<file path="src/rtl/fa_chk_pkg.sv">
// Shared types for the full-adder response checker: FSM states, the delay-line
// entry and the golden adder.
package fa_chk_pkg;

  typedef enum logic [1:0] {IDLE, RUN, DONE} chk_state_t;

  typedef struct packed {
    logic       v;
    logic       a;
    logic       b;
    logic       cin;
    logic [1:0] exp;
  } fa_vec_t;

  localparam int MAX_LATENCY = 8;

  function automatic logic [1:0] fa_golden(input logic a, input logic b, input logic cin);
    return {1'b0, a} + {1'b0, b} + {1'b0, cin};
  endfunction

endpackage

</file>
<file path="src/rtl/fa_delay_line.sv">
// Fixed-depth delay line that lines the golden entry up with the DUT output.
// DEPTH=0 passes straight through; flush empties every stage.
module fa_delay_line
  import fa_chk_pkg::*;
#(
  parameter int  DEPTH = 1,
  parameter type T     = fa_vec_t
) (
  input  logic clk,
  input  logic rst_n,
  input  logic flush,
  input  T     din,
  output T     dout
);

  generate
    if (DEPTH == 0) begin : g_wire
      logic unused_ok;
      assign unused_ok = ^{clk, rst_n, flush};
      assign dout      = din;
    end else begin : g_sr
      T sr [DEPTH];

      always_ff @(posedge clk or negedge rst_n) begin
        if (!rst_n) begin
          for (int i = 0; i < DEPTH; i++) sr[i] <= '0;
        end else if (flush) begin
          // Whole-entry clear also drops the valid bits of anything in flight.
          for (int i = 0; i < DEPTH; i++) sr[i] <= '0;
        end else begin
          sr[0] <= din;
          for (int i = 1; i < DEPTH; i++) sr[i] <= sr[i-1];
        end
      end

      assign dout = sr[DEPTH-1];
    end
  endgenerate

endmodule

</file>
<file path="src/rtl/chk_full_adder_2.sv">
// Clocked response checker for the 1-bit full adder: golden model, latency
// alignment, compare, counters and first-error capture.
module chk_full_adder_2
  import fa_chk_pkg::*;
#(
  parameter int NUM_VECTORS = 16,
  parameter int DUT_LATENCY = 0,
  parameter int CNT_W       = 8
) (
  input  logic             clk,
  input  logic             rst_n,
  input  logic             start,
  input  logic             in_valid,
  input  logic             A,
  input  logic             B,
  input  logic             Cin,
  input  logic             Sum,
  input  logic             Cout,
  output logic             busy,
  output logic             done,
  output logic             pass,
  output logic             err_flag,
  output logic [CNT_W-1:0] vec_cnt,
  output logic [CNT_W-1:0] err_cnt,
  output logic [CNT_W-1:0] first_err_idx,
  output logic [4:0]       first_err_vec
);

  localparam logic [CNT_W-1:0] NUM_V = CNT_W'(NUM_VECTORS);

  chk_state_t state, state_nxt;
  fa_vec_t    issue, aligned;
  logic       flush, cmp_fire, mismatch, last_cmp;

  assign flush = start && (state != RUN);

  always_comb begin
    issue     = '0;
    issue.v   = in_valid && (state == RUN);
    issue.a   = A;
    issue.b   = B;
    issue.cin = Cin;
    issue.exp = fa_golden(A, B, Cin);
  end

  fa_delay_line #(.DEPTH(DUT_LATENCY), .T(fa_vec_t)) u_dly (
    .clk   (clk),
    .rst_n (rst_n),
    .flush (flush),
    .din   (issue),
    .dout  (aligned)
  );

  // Case inequality so X/Z on the DUT outputs is reported as a mismatch.
  assign cmp_fire = aligned.v && (state == RUN);
  assign mismatch = ({Cout, Sum} !== aligned.exp);
  assign last_cmp = cmp_fire && (vec_cnt == NUM_V - 1'b1);

  always_comb begin
    state_nxt = state;
    case (state)
      IDLE, DONE: if (start)    state_nxt = RUN;
      RUN:        if (last_cmp) state_nxt = DONE;
      default:                  state_nxt = IDLE;
    endcase
  end

  always_ff @(posedge clk or negedge rst_n) begin
    if (!rst_n) state <= IDLE;
    else        state <= state_nxt;
  end

  always_ff @(posedge clk or negedge rst_n) begin
    if (!rst_n) begin
      vec_cnt       <= '0;
      err_cnt       <= '0;
      err_flag      <= 1'b0;
      first_err_idx <= '0;
      first_err_vec <= '0;
    end else if (flush) begin
      vec_cnt       <= '0;
      err_cnt       <= '0;
      err_flag      <= 1'b0;
      first_err_idx <= '0;
      first_err_vec <= '0;
    end else if (cmp_fire) begin
      vec_cnt <= vec_cnt + 1'b1;
      if (mismatch) begin
        if (err_cnt != '1) err_cnt <= err_cnt + 1'b1;
        if (!err_flag) begin
          err_flag      <= 1'b1;
          first_err_idx <= vec_cnt;
          first_err_vec <= {aligned.a, aligned.b, aligned.cin, Sum, Cout};
        end
      end
    end
  end

  assign busy = (state == RUN);
  assign done = (state == DONE);
  assign pass = done && (err_cnt == '0);

endmodule

</file>
<file path="config.mk">
export PLATFORM = ihp-sg13g2
export DESIGN_NAME = chk_full_adder_2
export DESIGN_NICKNAME = d
export VERILOG_FILES = /design/src/rtl/fa_chk_pkg.sv /design/src/rtl/fa_delay_line.sv /design/src/rtl/chk_full_adder_2.sv
export SDC_FILE = /design/constraint.sdc
export NUM_CORES = 1
export LEC_CHECK = 0
export BUFFER_PORTS_ARGS = -buffer_cell sg13g2_buf_4
export CORE_MARGIN = 30
export CORE_UTILIZATION = 53
export DETAILED_ROUTE_END_ITERATION = 10
export PLACE_DENSITY = 0.81
export RECOVER_POWER = 50
export REMOVE_ABC_BUFFERS = 1
export SYNTH_ARGS = -nofsm -noshare
export SYNTH_HDL_FRONTEND = slang
export SYNTH_SLANG_ARGS = --single-unit
</file>
<file path="constraint.sdc">
create_clock -name clk -period 1.48 [get_ports clk]
set_clock_uncertainty 0.1 [all_clocks]
set_input_delay 0 -clock clk [delete_from_list [all_inputs] [get_ports clk]]
set_output_delay 0 -clock clk [all_outputs]
set_load 0.02 [all_outputs]
</file>
Word-level counts from Yosys, hierarchy flattened. Index checks and enable logic that the tools add are counted.

$add $sub $neg: 4. Equality and inequality tests: 9. Mux-type cells: 20. Reductions and logical operators: 15.

Operators with widths (number): two-way mux 8 bit (10); two-way mux 5 bit (4); adder 8 x 1 -> 8 bit (second input constant) (2); == test 8 x 4 -> 1 bit (second input constant) (1); logical NOT 8 bit (1); != test 8 bit (second input constant) (1); != test 2 x 1 -> 1 bit (second input constant) (3); AND reduction 3 bit (2); nonzero test 2 bit (3); logical AND 1 bit (5); two-way mux 2 bit (2); one-hot mux 2 bit (2 select lines) (1); AND reduction 2 bit (2); two-way mux 1 bit (3); adder 1 x 1 -> 2 bit (1); adder 2 x 1 -> 2 bit (1); == test 2 x 1 -> 1 bit (second input constant) (1); == test 2 bit (second input constant) (1); logical NOT 2 bit (1); != test 2 bit (second input constant) (1); !== test 2 bit (1); OR reduction 2 bit (1).

Register bits after elaboration: 32. Input bits: 9. Output and inout bits: 33.

Logic depth before layout (Yosys ltp). Gate-level depths: netlist (run 1).

Depth after elaboration: 6. Gate-level depth with buffers: 8. Mapped depth without buffers: 5.

Hierarchy. Synthesis (run 1) repeated with hierarchy kept, for this count alone.

Cells, all modules: 169. Area total of the unflattened synthesis: 3001.0 µm².

By module, submodules not included: chk_full_adder_2 (instances 1, cells each 163, area an instance 2957.4 µm², seq. area each 1567.6 µm²); fa_delay_line (instances 1, cells each 6, area an instance 43.5 µm², seq. area each 0.0 µm²).

Least setup slack after synthesis (run 1). OpenSTA, ideal clock, no wires.

Path kind: reg-to-reg. Start: reg err_cnt[0]. End: reg err_cnt[3]. Setup time: 0.122 ns. Data arrival time: 0.973 ns. Required time: 1.258 ns. Slack: 0.285 ns. Stages on the path, launching flop included: 6. Path through: dfrbpq_1 -> nand4_1 -> nor2_1 -> nand3_1 -> nand4_1 -> mux2_1.

Longest elaborated chain between the ends: 5. Elaborated cells between the ends (all ways): 8. Those cells by class: add/sub: 1; eq/ne: 1; mux: 4; reduce/logical: 2.

Ends and longest elaborated chain: start: declaration (line chk_full_adder_2.sv:24) `output logic [CNT_W-1:0] err_cnt,`; start signal: assignment (line chk_full_adder_2.sv:89) `if (err_cnt != '1) err_cnt <= err_cnt + 1'b1;`; adder 8 x 1 -> 8 bit (line chk_full_adder_2.sv:89); two-way mux 8 bit (line chk_full_adder_2.sv:89); two-way mux 8 bit (line chk_full_adder_2.sv:88) `if (mismatch) begin`; two-way mux 8 bit (line chk_full_adder_2.sv:86) `end else if (cmp_fire) begin`; two-way mux 8 bit (line chk_full_adder_2.sv:80) `end else if (flush) begin`.

Parallel ways exist; a longest one is shown, timed or not. The select of a mux whose other input is x is not followed. A chain may end at the register's enable or synchronous reset.

Worst setup path in the final report (run 1).
Start: reg state[0]. End: reg err_cnt[6].

Longest elaborated chain between the ends: 5. Elaborated cells between the ends (all ways): 10. Those cells by class: eq/ne: 2; mux: 1; reduce/logical: 7.

Ends and longest elaborated chain: start: declaration (line chk_full_adder_2.sv:31) `chk_state_t state, state_nxt;`; start signal: assignment (line chk_full_adder_2.sv:70) `else state <= state_nxt;`; == test 2 x 1 -> 1 bit (line chk_full_adder_2.sv:39, chk_full_adder_2.sv:55); logical AND 1 bit (line chk_full_adder_2.sv:39) `issue.v = in_valid && (state == RUN);`; logical AND 1 bit (line chk_full_adder_2.sv:55) `assign cmp_fire = aligned.v && (state == RUN);`; nonzero test 2 bit (no source line); AND reduction 3 bit (no source line).

Parallel ways exist; a longest one is shown, timed or not.

==> results of run 1 <==
critical path: cells and delay by family, from the launching register on:
family	cells	cell delay (ns)
AO/OA/AOI/OAI	2	0.17
buffers and inverters	3	0.47
flip-flops	1	0.21
multiplexers	1	0.12
AND/OR/NAND/NOR	1	0.19
cell families (layout without fill, tap and decap cells):
kind of cell           count (synthesis)  after routing  synth area share (%)
AND/OR/NAND/NOR                       82             82                  24.4
flip-flops                            32             32                  54.8
AO/OA/AOI/OAI                         25             25                  8.57
buffers and inverters                 16             86                  3.81
XOR/XNOR                               9              9                  4.57
multiplexers                           6              6                  3.87
what timing repair did:
item                       in CTS  in global routing
setup buffers                   0                  5
gates resized for setup         0                  2
hold endpoints to repair       13                  0
setup endpoints to repair       0                 12
hold buffers                    8                  0
metrics by stage:
step	TNS [ns]	worst slack, ns	utilization (%)	hold slack, ns	total power, mW
floorplan	-2.43	-0.190	-	-0.00443	2.16
CTS	0	0.0283	71.7	0.199	3.08
finish	0	0.100	68.2	0.189	2.90
global placement	0	0.133	66.8	0.0726	2.62
detailed placement	0	0.0442	66.8	0.0778	2.66
global route	-0.00422	-0.00422	68.2	0.203	3.06
final cells by class:
type | instances | share of cell area [%]
Clock buffer | 9 | 3.65
Multi-Input combinational cell | 122 | 33.1
Inverter | 8 | 1.22
Sequential cell | 32 | 43.9
Timing Repair Buffer | 69 | 18.2
routing by layer:
layer / wire (um) / GRT usage, % / share of wire [%] / vias to the layer above
Metal5: 0 / 0 / 0 / -
Metal4: 143 / 0 / 2.4 / 0
Metal1: - / - / - / 739
Metal3: 2550 / 7.11 / 43 / 31
Metal2: 3290 / 12.7 / 55 / 597
state kept, by name (all words and copies together) (netlist names):
| signal | cells |
|---|---|
| vec_cnt | 8 |
| first_err_idx | 8 |
| err_flag | 1 |
| state | 2 |
| first_err_vec | 5 |
| err_cnt | 8 |
power by group through the flow:
stage          clock network, mW  registers [mW]  logic (mW)
3_5_place_dp                   0            1.72       0.941
2_1_floorplan                  0            1.81       0.348
4_1_cts                    0.417            1.71       0.955
6_report                   0.409            1.69       0.799
5_1_grt                    0.445            1.73       0.893
3_3_place_gp                   0            1.71       0.915
how the worst max path moves through the flow:
stage,start,endpoint,slack (ns),cells after the start
2_1_floorplan,state[0]$_DFFE_PN0P_,first_err_idx[0]$_DFFE_PN0P_,-0.19,5
3_3_place_gp,state[0]$_DFFE_PN0P_,first_err_idx[4]$_DFFE_PN0P_,0.13,7
3_5_place_dp,state[0]$_DFFE_PN0P_,first_err_idx[5]$_DFFE_PN0P_,0.04,7
4_1_cts,state[0]$_DFFE_PN0P_,first_err_idx[5]$_DFFE_PN0P_,0.03,7
5_1_grt,state[0]$_DFFE_PN0P_,err_cnt[6]$_DFFE_PN0P_,-0.004,7
6_report,state[0]$_DFFE_PN0P_,err_cnt[6]$_DFFE_PN0P_,0.10,7
layout by cell type, fill, tap and decap left out, drive strengths merged:
cell / count
o21ai: 17
buf: 70
dfrbpq: 32
nand3b: 2
a21oi: 4
nor4: 4
nor2b: 2
and3: 1
xor2: 5
nand2: 34
and2: 3
nor3: 2
nor2: 14
dlygate4sd3: 8
a21o: 2
and4: 1
mux2: 6
xnor2: 4
nand4: 3
nand2b: 4
inv: 8
nand3: 10
a221oi: 2
or2: 2
==> impl_metrics.py, run 1 <==
metrics = {
    "logic_synthesis": {
        "yosys-top-cells-count": "nand2_1 (34), dfrbpq_1 (32), o21ai_1 (17)",
        "netlist-cell-type-count": 26,
        "yosys.area.top_type": "dfrbpq_1",
        "ys_ff_latch": 32,
        "syn_inst": 170,
        "syn_area_per_cell_um2": 16.8,
        "synthFlopType": "dfrbpq_1",
        "synthTopCellsByArea": "dfrbpq_1 (55%), nand2_1 (8.6%), o21ai_1 (5.4%)",
        "seq_area_frac_synth_pct": 54.8,
        "yosys_warnings": 1,
        "synth_top_area_share_pct": 54.8,
        "mappedNetlistArea_um2": 2860,
        "yosysMostFrequentCell": "nand2_1",
    },
    "grt": {
        "overflow": 0,
        "grt_pass1_vias": 1408,
        "grt_max_degree": 9,
        "antenna_found_initial": 0,
        "grtUsageTotal_pct": 4.79,
        "grt_first_pass_wirelength_mm": 9.19,
    },
    "floorplan": {
        "core_area_um2": 5240,
        "die_w_um": 133,
        "ios": 42,
        "row_count": 19,
        "initial_core_util_pct": 54.6,
        "nWellTaps": 0,
        "fp.dieArea_um2": 17800,
        "die_h_um": 133,
    },
    "finish": {
        "regArea_um2": 1570,
        "syn_to_final_growth_pct": 25.0,
        "nets": 251,
        "fillers": 253,
        "antennaDiodeCount": 0,
        "final_cell_area_um2": 3570,
        "multiInputGateArea_um2": 1180,
        "instances_no_fill": 240,
        "drive_gt1_share_pct": 9.58,
    },
    "sta": {
        "tightestPinTransition_ns": 0.276,
        "fin_crit_sh_pct": 93.2,
        "slew-limit-headroom_pct": 89.0,
        "drv_fanout": 0,
        "period_needed_ns": 1.38,
        "drv_slew": 0,
        "hold_viol": 0,
        "setup_violations": 0,
        "timing.fmax_mhz": 725,
    },
    "power": {
        "vdd_drop_max_v": 0.0125,
        "p_sw_mw": 0.824,
        "leakage_nw": 126,
        "pwr-share-clk_pct": 14.1,
        "p_seq_share_pct": 58.4,
        "combPwrFrac_pct": 27.5,
        "p_per_area_nw_per_um2": 812,
        "p_int_mw": 2.08,
        "switching_share_pct": 28.4,
    },
    "routing": {
        "vias": 1367,
        "dr.pass1.iters": 4,
        "route.detailed.drc": 0,
        "ant_nets": 0,
        "wirelength_mm": 5.98,
        "drtIter0Drc": 59,
        "detail_route.wl_per_cell_um": 24.9,
        "routed_via_density": 5.70,
    },
    "worst_setup_path": {
        "r2r-start": "state[0]$_DFFE_PN0P_",
        "crit_arrival_ns": 1.37,
        "timing.rr.end": "err_cnt[6]$_DFFE_PN0P_",
        "cp.required_ns": 1.47,
        "start_kind": "flop",
        "endpoint_kind": "flop",
        "max_stage_delay_ns": 0.21,
        "slowest_stage": "dfrbpq_1",
        "r2r_slack_ns": 0.10,
        "critPathMaxFanout": 8,
        "ff2ff_path_depth": 7,
        "critPathMostFrequentCell": "buf_1",
        "path_class": "flop to flop",
        "cp_cell_sequence": "nand3b_1 -> buf_1 -> a221oi_1 -> buf_1 -> buf_1 -> a21oi_1 -> mux2_1",
    },
    "clock_tree": {
        "clock_latency_ns": 0.21,
        "h-tree-depth": 3,
        "cts_tree": "built",
        "numCtsBuffers": 9,
        "clk_pin_slew_ns": 0.04,
        "clock-sinks": 32,
        "root_buffer": "buf_4",
        "clk_path_buf_depth": 2,
    },
    "placed_design": {
        "placed_cells_incl_taps": 218,
        "io_buffers": 41,
        "globalplace.congestion": 0.527,
        "hpwl_mm": 4.75,
        "place_area_um2": 3500,
    },
    "min_path": {
        "hp-start": "first_err_idx[1]$_DFFE_PN0P_",
        "hold_depth": 2,
        "hold_class": "flop to flop",
        "hold_path_end": "first_err_idx[1]$_DFFE_PN0P_",
    },
    "outcome": {
        "status": "complete, no violations",
    },
    "run": {
        "cap_violations": 0,
    },
}
Power figures use the tool's default switching activity.
==> run 2: changes to the inputs <==
Settings changed: CORE_UTILIZATION 53 to 48, PLACE_DENSITY 0.81 to 0.77.
Clock period 1.48 ns to 1.1 ns, I/O delays scaled along.
==> impl_metrics.py, run 2 (synthesis gave the netlist of run 1 again) <==
metrics = {
    "clock_tree": {
        "clock_latency_ns": 0.22,
        "cts_tree": "built",
        "h-tree-depth": 3,
        "root_buffer": "buf_4",
        "numCtsBuffers": 9,
        "clk_path_buf_depth": 2,
        "clock-sinks": 32,
        "clk_pin_slew_ns": 0.04,
    },
    "routing": {
        "drtIter0Drc": 46,
        "route.detailed.drc": 0,
        "detail_route.wl_per_cell_um": 25.1,
        "ant_nets": 0,
        "wirelength_mm": 6.70,
        "routed_via_density": 5.73,
        "dr.pass1.iters": 4,
        "vias": 1531,
    },
    "sta": {
        "fin_crit_sh_pct": 112,
        "tightestPinTransition_ns": 0.231,
        "timing.fmax_mhz": 813,
        "drv_fanout": 0,
        "drv_slew": 0,
        "rsz0062_at_grt": "true",
        "worst_slack_ns": -0.130,
        "hold_viol": 0,
        "tns_ns": -1.94,
        "setup_violations": 26,
        "slew-limit-headroom_pct": 90.8,
        "period_needed_ns": 1.23,
    },
    "floorplan": {
        "fp.dieArea_um2": 18800,
        "nWellTaps": 0,
        "initial_core_util_pct": 49.2,
        "die_w_um": 137,
        "die_h_um": 137,
        "row_count": 20,
        "ios": 42,
        "core_area_um2": 5810,
    },
    "placed_design": {
        "place_ws_ns": -0.132,
        "placed_cells_incl_taps": 239,
        "globalplace.congestion": 0.534,
        "hpwl_mm": 5.03,
        "io_buffers": 41,
    },
    "worst_setup_path": {
        "path_class": "flop to flop",
        "critPathMaxFanout": 7,
        "ff2ff_path_depth": 7,
        "cp.required_ns": 1.10,
        "endpoint_kind": "flop",
        "start_kind": "flop",
        "crit_arrival_ns": 1.23,
    },
    "power": {
        "pwr-share-clk_pct": 13.0,
        "vdd_drop_max_v": 0.0224,
        "p_per_area_nw_per_um2": 1050,
        "p_int_mw": 3.10,
        "p_sw_mw": 1.23,
        "leakage_nw": 138,
        "switching_share_pct": 28.5,
        "p_seq_share_pct": 50.4,
        "combPwrFrac_pct": 36.6,
        "finalPower_mw": 4.33,
    },
    "grt": {
        "grt_first_pass_wirelength_mm": 10.3,
        "overflow": 0,
        "grt_pass1_vias": 1554,
        "grtUsageTotal_pct": 4.84,
        "antenna_found_initial": 0,
        "grt_max_degree": 9,
    },
    "run": {
        "cap_violations": 0,
    },
    "finish": {
        "final_util_pct": 70.8,
        "nets": 278,
        "instances_no_fill": 267,
        "drive_gt1_share_pct": 26.2,
        "syn_to_final_growth_pct": 43.7,
        "final_cell_mix": "buf_1 (48), buf_4 (36), dfrbpq_1 (32)",
        "antennaDiodeCount": 0,
        "largestRegisters": "err_cnt: 8 flops, first_err_idx: 8 flops, vec_cnt: 8 flops",
        "layout_commonest_cell": "buf_1",
    },
    "outcome": {
        "status": "finished, violations left",
        "violations": "setup timing",
    },
    "min_path": {
        "hold_depth": 5,
        "hold_class": "primary input to flop",
    },
}
==> run 2: changes by cell type in the layout (fill, tap and decap cells not counted), sizes merged <==
| cell | delta |
|---|---|
| buf | +27 |
==> run 2: routing by layer <==
| layer | wire length [um] | GRT usage, % | vias to the layer above |
|---|---|---|---|
| Metal5 | 0 | 0 | - |
| Metal4 | 97 | 0 | 0 |
| Metal3 | 2920 | 7.80 | 28 |
| Metal2 | 3690 | 12.0 | 711 |
| Metal1 | - | - | 792 |
==> run 2: path summary, 6_finish.rpt <==
| kind | start | to | slack [ns] |
|---|---|---|---|
| max in group asynchronous | rst_n | first_err_idx[1]$_DFFE_PN0P_ | 0.26 |
| worst max register to register | state[1]$_DFFE_PN0P_ | err_cnt[3]$_DFFE_PN0P_ | -0.13 |
| worst min register to register | first_err_idx[6]$_DFFE_PN0P_ | first_err_idx[6]$_DFFE_PN0P_ | 0.19 |
| worst max-delay path | state[1]$_DFFE_PN0P_ | err_cnt[3]$_DFFE_PN0P_ | -0.13 |
| worst min-delay path | in_valid | vec_cnt[0]$_DFFE_PN0P_ | 0.07 |
| min in group asynchronous | rst_n | err_cnt[1]$_DFFE_PN0P_ | 0.34 |
==> run 2: stage by stage <==
| stage | instance area [um^2] | hold slack [ns] |
|---|---|---|
| 3_5_place_dp | 3700 | 0.0843 |
| 5_1_grt | 4110 | 0.0721 |
| 2_1_floorplan | 2790 | -0.00443 |
| 3_3_place_gp | 3700 | 0.0750 |
| 4_1_cts | 4140 | -0.0798 |
| 6_report | 4110 | 0.0658 |
==> run 2: worst max-delay path: stages, from the launching register on <==
cell      delay [ns]
dfrbpq_1        0.18
nand3b_1        0.12
buf_2           0.11
buf_1           0.07
a221oi_1        0.09
buf_4           0.16
nand4_1         0.12
mux2_1          0.16
==> run 2: power by group through the flow <==
| stage | Combinational, mW | Sequential, mW | Clock, mW |
|---|---|---|---|
| after floorplan | 0.468 | 2.43 | 0 |
| after detailed placement | 1.50 | 2.20 | 0 |
| after global routing | 1.73 | 2.21 | 0.625 |
| after CTS | 1.63 | 2.19 | 0.574 |
| final | 1.59 | 2.18 | 0.561 |
| after global placement | 1.45 | 2.19 | 0 |
==> run 2: repair_timing <==
| item | in CTS | in global routing |
|---|---|---|
| endpoints found under the hold margin | 12 | 1 |
| setup endpoints to repair | 28 | 32 |
| resized for setup | 28 | 9 |
| setup buffers | 9 | 2 |
| pin swaps | 8 | 5 |
| hold buffers | 7 | 1 |
==> run 2: cell type report <==
class	count	area [um^2]
Fill cell	266	1700
Clock buffer	9	131
Timing Repair Buffer	96	1110
Sequential cell	32	1570
Multi-Input combinational cell	122	1260
Inverter	8	43.5
